**src/rtl/params_pkg.sv**
```systemverilog
// Shared core parameters and the write-back buffer entry type.
//   REGISTER_WIDTH : register index width
//   DATA_WIDTH     : result width
//   MUL_FIFO_DEPTH : multiplier result buffer entries (>= 1)
//   wb_entry_t     : {valid, wr_reg, data}; valid is cleared when an entry is squashed
package params_pkg;

  localparam int REGISTER_WIDTH = 5;
  localparam int DATA_WIDTH     = 32;
  localparam int MUL_FIFO_DEPTH = 4;

  typedef struct packed {
    logic                      valid;
    logic [REGISTER_WIDTH-1:0] wr_reg;
    logic [DATA_WIDTH-1:0]     data;
  } wb_entry_t;

endpackage

```
**src/rtl/wb_fifo.sv**
```systemverilog
// Circular buffer of multiplier write-back entries with parallel squash.
//   clk_i, rst_i   : clock, asynchronous active-high reset
//   push_i         : write push_entry_i at the tail
//   pop_i          : drop the head entry (caller guarantees non-empty)
//   squash_i       : clear valid on every entry whose wr_reg equals squash_reg_i
//   head_o         : current head entry (meaningful only when !empty_o)
//   full_o/empty_o : occupancy flags
module wb_fifo
  import params_pkg::*;
#(
  parameter int DEPTH = MUL_FIFO_DEPTH
) (
  input  logic                      clk_i,
  input  logic                      rst_i,
  input  logic                      push_i,
  input  wb_entry_t                 push_entry_i,
  input  logic                      pop_i,
  input  logic                      squash_i,
  input  logic [REGISTER_WIDTH-1:0] squash_reg_i,
  output wb_entry_t                 head_o,
  output logic                      full_o,
  output logic                      empty_o
);

  localparam int PTR_W = (DEPTH > 1) ? $clog2(DEPTH) : 1;
  localparam int CNT_W = $clog2(DEPTH + 1);

  wb_entry_t        mem [DEPTH];
  logic [PTR_W-1:0] rd_ptr;
  logic [PTR_W-1:0] wr_ptr;
  logic [CNT_W-1:0] count;

  // Pointers wrap at DEPTH, which need not be a power of two.
  function automatic logic [PTR_W-1:0] ptr_inc(input logic [PTR_W-1:0] p);
    return (p == PTR_W'(DEPTH - 1)) ? '0 : p + 1'b1;
  endfunction

  always_ff @(posedge clk_i or posedge rst_i) begin
    if (rst_i) begin
      rd_ptr <= '0;
      wr_ptr <= '0;
      count  <= '0;
      for (int i = 0; i < DEPTH; i++) mem[i] <= '0;
    end else begin
      if (squash_i) begin
        for (int i = 0; i < DEPTH; i++)
          if (mem[i].wr_reg == squash_reg_i) mem[i].valid <= 1'b0;
      end
      // A push into a full FIFO with a simultaneous pop reuses the head slot;
      // the push assignment comes last so it wins over any squash of that slot.
      if (push_i) begin
        mem[wr_ptr] <= push_entry_i;
        wr_ptr      <= ptr_inc(wr_ptr);
      end
      if (pop_i) rd_ptr <= ptr_inc(rd_ptr);
      case ({push_i, pop_i})
        2'b10:   count <= count + 1'b1;
        2'b01:   count <= count - 1'b1;
        default: count <= count;
      endcase
    end
  end

  assign head_o  = mem[rd_ptr];
  assign full_o  = (count == CNT_W'(DEPTH));
  assign empty_o = (count == '0);

  a_no_overflow: assert property (@(posedge clk_i) disable iff (rst_i)
    (push_i && full_o) |-> pop_i)
    else $error("wb_fifo: push into full FIFO");

endmodule

```
**src/rtl/wb_arbiter.sv**
```systemverilog
// Write-back arbiter for the single register-file write port.
// ALU results have fixed top priority; multiplier results (unstallable 5-stage
// pipeline) are bypassed when possible, otherwise buffered in wb_fifo. A credit
// counter bounds in-flight multiplies to the buffer depth.
//   clk_i, rst_i          : clock, asynchronous active-high reset
//   mul_issue_i           : a multiply enters the pipeline this cycle
//   mul_issue_ok_o        : a credit is available
//   mul_valid_i/_wr_reg_i/_result_i : multiplier result
//   alu_valid_i/_wr_reg_i/_result_i : ALU/memory result
//   rf_we_o/rf_wr_reg_o/rf_wr_data_o : registered register-file write
//   mul_pending_o         : buffered results or outstanding multiplies exist
module wb_arbiter #(
  parameter int REGISTER_WIDTH = params_pkg::REGISTER_WIDTH,
  parameter int DATA_WIDTH     = params_pkg::DATA_WIDTH,
  parameter int MUL_FIFO_DEPTH = params_pkg::MUL_FIFO_DEPTH
) (
  input  logic                      clk_i,
  input  logic                      rst_i,
  input  logic                      mul_issue_i,
  output logic                      mul_issue_ok_o,
  input  logic                      mul_valid_i,
  input  logic [REGISTER_WIDTH-1:0] mul_wr_reg_i,
  input  logic [DATA_WIDTH-1:0]     mul_result_i,
  input  logic                      alu_valid_i,
  input  logic [REGISTER_WIDTH-1:0] alu_wr_reg_i,
  input  logic [DATA_WIDTH-1:0]     alu_result_i,
  output logic                      rf_we_o,
  output logic [REGISTER_WIDTH-1:0] rf_wr_reg_o,
  output logic [DATA_WIDTH-1:0]     rf_wr_data_o,
  output logic                      mul_pending_o
);

  import params_pkg::*;

  localparam int CRED_W = $clog2(MUL_FIFO_DEPTH + 1);

  wb_entry_t                 head;
  wb_entry_t                 push_entry;
  logic                      fifo_full;
  logic                      fifo_empty;
  logic                      head_live;
  logic                      head_dead;
  logic                      fifo_pop;
  logic                      fifo_push;
  logic                      mul_drop;
  logic                      mul_bypass;
  logic [CRED_W-1:0]         credits;

  logic                      wb_vld_p1;
  logic [REGISTER_WIDTH-1:0] wb_reg_p1;
  logic [DATA_WIDTH-1:0]     wb_data_p1;

  assign head_live = !fifo_empty &&  head.valid;
  assign head_dead = !fifo_empty && !head.valid;

  // A squashed head needs no write port, so it drains even under ALU traffic.
  assign fifo_pop = head_dead || (head_live && !alu_valid_i);

  // The ALU instruction is younger, so a same-register multiply result is stale.
  assign mul_drop   = mul_valid_i && alu_valid_i && (mul_wr_reg_i == alu_wr_reg_i);
  assign mul_bypass = mul_valid_i && !alu_valid_i && fifo_empty;
  assign fifo_push  = mul_valid_i && !mul_drop && !mul_bypass;

  assign push_entry = '{valid: 1'b1, wr_reg: mul_wr_reg_i, data: mul_result_i};

  wb_fifo #(.DEPTH(MUL_FIFO_DEPTH)) u_fifo (
    .clk_i        (clk_i),
    .rst_i        (rst_i),
    .push_i       (fifo_push),
    .push_entry_i (push_entry),
    .pop_i        (fifo_pop),
    .squash_i     (alu_valid_i),
    .squash_reg_i (alu_wr_reg_i),
    .head_o       (head),
    .full_o       (fifo_full),
    .empty_o      (fifo_empty)
  );

  // Up to two retirements per cycle: a squashed-head pop plus a dropped result.
  always_ff @(posedge clk_i or posedge rst_i) begin
    if (rst_i) begin
      credits <= CRED_W'(MUL_FIFO_DEPTH);
    end else begin
      credits <= credits + CRED_W'(fifo_pop) + CRED_W'(mul_drop || mul_bypass)
                 - CRED_W'(mul_issue_i);
    end
  end

  // ---- stage p1: registered register-file write ----
  always_ff @(posedge clk_i or posedge rst_i) begin
    if (rst_i) begin
      wb_vld_p1  <= 1'b0;
      wb_reg_p1  <= '0;
      wb_data_p1 <= '0;
    end else begin
      wb_vld_p1 <= alu_valid_i || head_live || mul_bypass;
      if (alu_valid_i) begin
        wb_reg_p1  <= alu_wr_reg_i;
        wb_data_p1 <= alu_result_i;
      end else if (head_live) begin
        wb_reg_p1  <= head.wr_reg;
        wb_data_p1 <= head.data;
      end else if (mul_bypass) begin
        wb_reg_p1  <= mul_wr_reg_i;
        wb_data_p1 <= mul_result_i;
      end
    end
  end

  assign rf_we_o        = wb_vld_p1;
  assign rf_wr_reg_o    = wb_reg_p1;
  assign rf_wr_data_o   = wb_data_p1;
  assign mul_issue_ok_o = (credits != '0);
  assign mul_pending_o  = !fifo_empty || (credits != CRED_W'(MUL_FIFO_DEPTH));

  a_credit_protocol: assert property (@(posedge clk_i) disable iff (rst_i)
    mul_issue_i |-> (credits != '0))
    else $error("wb_arbiter: multiply issued without a credit");

endmodule

```
**config.mk**
```make
export PLATFORM = ihp-sg13g2
export DESIGN_NAME = wb_arbiter
export DESIGN_NICKNAME = d
export VERILOG_FILES = /design/src/rtl/params_pkg.sv /design/src/rtl/wb_fifo.sv /design/src/rtl/wb_arbiter.sv
export SDC_FILE = /design/constraint.sdc
export NUM_CORES = 1
export LEC_CHECK = 0
export ABC_AREA = 1
export BUFFER_PORTS_ARGS = -buffer_cell sg13g2_buf_2
export CAP_MARGIN = 10
export CORE_ASPECT_RATIO = 0.75
export CORE_MARGIN = 20
export CORE_UTILIZATION = 30
export CTS_BUF_LIST = sg13g2_buf_8
export DETAILED_ROUTE_END_ITERATION = 10
export GPL_ROUTABILITY_DRIVEN = 0
export SETUP_SLACK_MARGIN = 0.2
export SYNTH_ARGS = -nofsm -noshare
export SYNTH_HDL_FRONTEND = slang
export SYNTH_SLANG_ARGS = --single-unit
export TNS_END_PERCENT = 5
```
**constraint.sdc**
```tcl
create_clock -name clk_i -period 9.2 [get_ports clk_i]
set_input_delay 1.38 -clock clk_i [delete_from_list [all_inputs] [get_ports clk_i]]
set_output_delay 1.38 -clock clk_i [all_outputs]
set_load 0.01 [all_outputs]
```
==> results.json, run 1 <==
{
  "status": "finished with violations",
  "violations": "fanout limit",
  "start_util_pct": 30.6,
  "final_util_pct": 33.7,
  "rows": 56,
  "htreeDepth": 5,
  "fillers": 4007,
  "timing.final.crit_share_pct": 33.1,
  "tightest_slew_ns": 0.356,
  "hpwl_um": 31200,
  "finalSetupViolCount": 0,
  "syn_avg_cell_area_um2": 16.3,
  "fin_crit_ns": 3.05,
  "vias": 8572,
  "core_um2": 60700,
  "vdd_drop_max_uv": 3640,
  "synth_seq_area_share_pct": 52.8,
  "grt_remaining_overflow": 0,
  "cts_max_path_buffers": 3,
  "drc_errors": 0,
  "grt_pass1_wl_um": 61300,
  "stdcell_count": 1375,
  "hold-worst-slack_ns": 0.289,
  "area_delta_synth_final_pct": 10.1,
  "cts_made_buffers": 49,
  "hold_viol": 0,
  "drv_fanout": 1,
  "power_mw": 3.63,
  "die_area_um2": 83600,
  "rrSetupSlack_ns": 7.08,
  "drive_gt1_share_pct": 13.4,
  "arrival_ns": 3.22,
  "ys_ff_latch": 200,
  "synth_area_um2": 18600,
  "grt_antenna_before_repair": 0,
  "post_dp_cell_area_um2": 19200,
  "grt_start_max_net_pins": 17,
  "fmax_mhz": 328,
  "routed_wl_um": 39900,
  "path_clk_slew_ns": 0.03,
  "grt_pass1_vias": 8921,
  "yosys_warnings": 1,
  "die_w_um": 327,
  "post-cts-setup-buffers": 0,
  "synth_top_area_share_pct": 52.8,
  "finalNetCount": 1448,
  "cts_tree": "built",
  "ios": 119,
  "dp_cells": 1318,
  "wl_per_cell_um": 29.0,
  "die_y_um": 255,
  "yosys-top-cells-area": "dfrbpq_1 (53%), a21oi_1 (8.6%), nand2_1 (8.5%)",
  "final.setup_skew_ns": 0.00835,
  "cp-start-kind": "primary input",
  "grtUsageTotal_pct": 6.24,
  "cts_hold_buffers": 0,
  "maxSlewHeadroom_pct": 85.8,
  "syn-instance-count": 1140,
  "worstPathMaxFanout": 8,
  "final_area_um2": 20400,
  "worst_slack_ns": 6.15,
  "leakage_nw": 2610,
  "tap_cells": 0,
  "finalSetupTns_ns": 0,
  "drt-pass1-iter-count": 4,
  "crit_type": "in2reg",
  "hold_path.class": "reg2reg",
  "cts_sinks": 200,
  "worstPathRequired_ns": 9.37,
  "crit_path_end_kind": "flip-flop",
  "drt-initial-drc-count": 348,
  "power_density_nw_per_um2": 178,
  "synth_area_leader_cell": "dfrbpq_1",
  "max_cap_violations": 0,
  "drv_slew": 0,
  "detail_route.vias_per_cell": 6.23,
  "grt_setup_unrepaired": "false",
  "pre_cts_ws_ns": 5.84,
  "antenna_cells": 0,
  "antenna_left": 0,
  "cts_root_buffer": "buf_8",
  "port_buffers": 118,
  "clk_latency_ns": 0.31,
  "ctsResizeCount": 0,
  "yosysUniqueCellTypes": 27,
  "synth_fp_nets": 1219
}
[cell usage after synthesis, drive strengths merged]
| cell type | count |
|---|---|
| nand2b | 2 |
| dfrbpq | 200 |
| a21oi | 176 |
| nor2b | 7 |
| nand2 | 219 |
| nor2 | 94 |
| nand4 | 2 |
| xnor2 | 11 |
| xor2 | 6 |
| nor3 | 6 |
| a21o | 32 |
| nand3 | 14 |
| and4 | 1 |
| a221oi | 3 |
| buf | 89 |
| inv | 69 |
| a22oi | 47 |
| o21ai | 162 |
[cells by family after synthesis]
| kind of cell | synth area share, % |
|---|---|
| buffers and inverters | 10.2 |
| AOI/OAI and AO/OA | 21.7 |
| DFF | 52.8 |
| xor gates and xnor gates | 1.33 |
| and+or+nand+nor | 14.0 |
[critical path: stages]
cell     delay [ns]
buf_2          0.09
xor2_1         0.17
nor2_1         0.07
nand3_1        0.07
nand3_1        0.24
nor3_2         0.29
buf_1          0.23
buf_1          0.19
buf_1          0.17
buf_1          0.17
nor2_1         0.07
a21oi_1        0.08
[report_power, final]
part | total, mW | internal (mW) | switching, mW
sequential | 1.91 | 1.75 | 0.158
clock | 0.645 | 0.393 | 0.249
combinational | 1.08 | 0.410 | 0.669
total | 3.63 | 2.55 | 1.08
[worst paths after layout]
| path | cells past startpoint | from | end |
|---|---|---|---|
| worst max-delay path | 12 | alu_wr_reg_i[1] | u_fifo.mem[10]$_DFFE_PP0P_ |
| worst min-delay path | 2 | u_fifo.mem[86]$_DFFE_PP0P_ | u_fifo.mem[86]$_DFFE_PP0P_ |
| worst max register to register | 13 | u_fifo.rd_ptr[0]$_DFFE_PP0P_ | rf_wr_data_o[14]$_DFFE_PP0P_ |
| worst min register to register | 2 | u_fifo.mem[86]$_DFFE_PP0P_ | u_fifo.mem[86]$_DFFE_PP0P_ |
| max in group asynchronous | 7 | rst_i | u_fifo.mem[0]$_DFFE_PP0P_ |
| min in group asynchronous | 2 | rst_i | u_fifo.mem[88]$_DFFE_PP0P_ |
[cells in the final DEF, fill, tap and decap left out, types with 3 or more instances in the layout]
master      n
nor3_1      5
dfrbpq_1  200
inv_1      67
inv_4       3
a221oi_1    3
nor2b_1     7
xor2_1      6
nand2_1   217
buf_1     149
nor2_2      4
nor2_1     90
buf_8      49
nand3_1    14
a21o_1     32
a22oi_1    47
inv_2       7
buf_2     118
o21ai_1   162
xnor2_1    11
a21oi_1   176
[final cells by class]
| type | instances | area (um2) | area share, % |
|---|---|---|---|
| clock buffers | 49 | 1160 | 5.66 |
| clock inverters | 8 | 43.5 | 0.213 |
| inverters | 69 | 405 | 1.98 |
| multi-input cells | 782 | 6870 | 33.7 |
| flip-flops and latches | 200 | 9800 | 48.0 |
| repair buffers | 267 | 2150 | 10.5 |
[metal layers]
layer / track usage (%) / vias up / routed length, um
Metal4: 0.00513 / 0 / 308
Metal5: 0 / - / 0
Metal3: 11.2 / 90 / 19400
Metal2: 14.0 / 4020 / 20200
Metal1: - / 4462 / -
[registers in the layout (all words and copies together) (netlist names)]
name           flops
u_fifo.mem       152
rf_wr_data_o      32
rf_wr_reg_o        5
u_fifo.count       3
credits            3
u_fifo.rd_ptr      2
u_fifo.wr_ptr      2
rf_we_o            1
(Power assumes the default switching activity.)
==> run 2, diff against run 1 <==
==> constraint.sdc (replaced) <==
create_clock -name clk_i -period 3.2 [get_ports clk_i]
set_input_delay 0.48 -clock clk_i [delete_from_list [all_inputs] [get_ports clk_i]]
set_output_delay 0.48 -clock clk_i [all_outputs]
set_load 0.01 [all_outputs]
==> results.json, run 2 (synthesis results as in run 1) <==
{
  "clk_latency_ns": 0.31,
  "fin_crit_ns": 2.20,
  "antenna_cells": 0,
  "cts_made_buffers": 49,
  "cts_max_path_buffers": 3,
  "crit_path_end_kind": "flip-flop",
  "grt_antenna_before_repair": 0,
  "p_switching_mw": 3.04,
  "vias": 8570,
  "hold-worst-slack_ns": 0.288,
  "fmax_mhz": 455,
  "antenna_left": 0,
  "cts_tree": "built",
  "hold_viol": 0,
  "drv_slew": 0,
  "rr_endpoint": "rf_wr_data_o[25]$_DFFE_PP0P_",
  "start_util_pct": 30.6,
  "final.setup_skew_ns": 0.00941,
  "clkPwrFrac_pct": 17.7,
  "post-cts-setup-buffers": 0,
  "die_y_um": 255,
  "port_buffers": 118,
  "grtUsageTotal_pct": 6.11,
  "reg2reg_depth": 12,
  "grt_setup_unrepaired": "false",
  "maxSlewHeadroom_pct": 79.5,
  "detail_route.vias_per_cell": 6.23,
  "violations": "fanout limit",
  "grt_remaining_overflow": 0,
  "swShare_pct": 29.3,
  "worstPathMaxFanout": 8,
  "multi_input_area_um2": 6870,
  "final_cell_mix": "nand2_1 (217), dfrbpq_1 (200), a21oi_1 (176)",
  "vdd_drop_max_uv": 16500,
  "finalNetCount": 1448,
  "crit_end": "rf_wr_data_o[25]$_DFFE_PP0P_",
  "seq_area_um2": 9800,
  "timing.final.crit_share_pct": 68.6,
  "finalSetupViolCount": 0,
  "grt_pass1_wl_um": 60600,
  "grt_pass1_vias": 9014,
  "top_register": "u_fifo.mem",
  "cp-start-kind": "flip-flop",
  "fillers": 3974,
  "cts_hold_buffers": 0,
  "final_common_cell": "nand2_1",
  "drc_errors": 0,
  "crit_type": "reg2reg",
  "finalSetupTns_ns": 0,
  "hold_path.class": "reg2reg",
  "sequentialPowerShare_pct": 52.7,
  "die_w_um": 327,
  "power_frac_comb_pct": 29.6,
  "power_density_nw_per_um2": 508,
  "drive_gt1_share_pct": 13.8,
  "ctsResizeCount": 0,
  "drv_fanout": 1,
  "routed_wl_um": 39000,
  "leakage_nw": 2610,
  "cts_root_buffer": "buf_8",
  "worstPathRequired_ns": 3.39,
  "rr_startpoint": "u_fifo.rd_ptr[1]$_DFFE_PP0P_",
  "drt-initial-drc-count": 323,
  "final_util_pct": 33.7,
  "path_clk_slew_ns": 0.03,
  "rrSetupSlack_ns": 1.00,
  "tap_cells": 0,
  "max_cap_violations": 0,
  "tightest_slew_ns": 0.514,
  "wl_per_cell_um": 28.3,
  "area_delta_synth_final_pct": 10.2,
  "ios": 119,
  "grt_start_max_net_pins": 17,
  "intPower_mw": 7.34,
  "die_area_um2": 83600,
  "status": "finished with violations",
  "final_area_um2": 20500,
  "largest_register_ffs": 152,
  "arrival_ns": 2.38,
  "cp-startpoint": "u_fifo.rd_ptr[1]$_DFFE_PP0P_",
  "hpwl_um": 30500,
  "post_dp_cell_area_um2": 19300,
  "rows": 56,
  "cts_sinks": 200,
  "core_um2": 60700,
  "drt-pass1-iter-count": 4,
  "htreeDepth": 5
}
[run 2: cell count changes in the layout (fill, tap and decap cells not counted)]
cell / before / now
buf_1: 149 / 144
buf_2: 118 / 121
buf_4: 0 / 2
inv_1: 67 / 66
inv_2: 7 / 8
[run 2: power groups by stage]
stage          Combinational (mW)  Clock, mW  Sequential, mW
3_3_place_gp                 3.01          0            5.48
2_1_floorplan                2.41          0            5.42
4_1_cts                      3.09       1.86            5.47
6_report                     3.08       1.84            5.47
3_5_place_dp                 3.08          0            5.49
5_1_grt                      3.50       1.96            5.55
[run 2: final cells by class]
cell class                      instances  share of cell area (%)
Clock buffer                           49                    5.65
Clock inverter                          8                   0.213
Inverter                               69                    1.99
Multi-Input combinational cell        782                    33.6
Sequential cell                       200                    47.9
Timing Repair Buffer                  267                    10.6
[run 2: worst min-delay path by stage]
| stage | start | to | slack (ns) | cells past startpoint |
|---|---|---|---|---|
| 3_3_place_gp | u_fifo.mem[122]$_DFFE_PP0P_ | u_fifo.mem[122]$_DFFE_PP0P_ | 0.28 | 2 |
| 2_1_floorplan | u_fifo.mem[76]$_DFFE_PP0P_ | u_fifo.mem[76]$_DFFE_PP0P_ | 0.27 | 2 |
| 4_1_cts | u_fifo.mem[97]$_DFFE_PP0P_ | u_fifo.mem[97]$_DFFE_PP0P_ | 0.29 | 2 |
| 6_report | u_fifo.mem[78]$_DFFE_PP0P_ | u_fifo.mem[78]$_DFFE_PP0P_ | 0.29 | 2 |
| 5_1_grt | u_fifo.mem[97]$_DFFE_PP0P_ | u_fifo.mem[97]$_DFFE_PP0P_ | 0.30 | 2 |
| 3_5_place_dp | u_fifo.mem[85]$_DFFE_PP0P_ | u_fifo.mem[85]$_DFFE_PP0P_ | 0.28 | 2 |
[run 2: routing by layer]
metal | wire length (um) | up-vias | part of all wire, % | track usage, %
Metal1 | - | 4468 | - | -
Metal2 | 20100 | 4006 | 51 | 14.1
Metal3 | 18600 | 94 | 48 | 10.7
Metal4 | 311 | 2 | 0.80 | 0
Metal5 | 2 | - | 0.0051 | 0
[run 2: worst max-delay path, cell delays in order (launching register included)]
cell	delay, ns
dfrbpq_1	0.26
buf_1	0.21
inv_2	0.12
a21oi_1	0.09
o21ai_1	0.06
nand2_1	0.05
nor2_1	0.13
inv_2	0.05
nand2_1	0.32
inv_2	0.18
buf_1	0.24
buf_1	0.21
a21o_1	0.15
[run 2: stage by stage]
stage | setup WS, ns | instances | power (mW)
6_report | 1.00 | 1375 | 10.4
5_1_grt | 0.741 | 1375 | 11.0
4_1_cts | 0.936 | 1375 | 10.4
3_5_place_dp | 0.919 | 1318 | 8.57
3_3_place_gp | 0.945 | 1318 | 8.48
2_1_floorplan | 0.791 | 1140 | 7.82
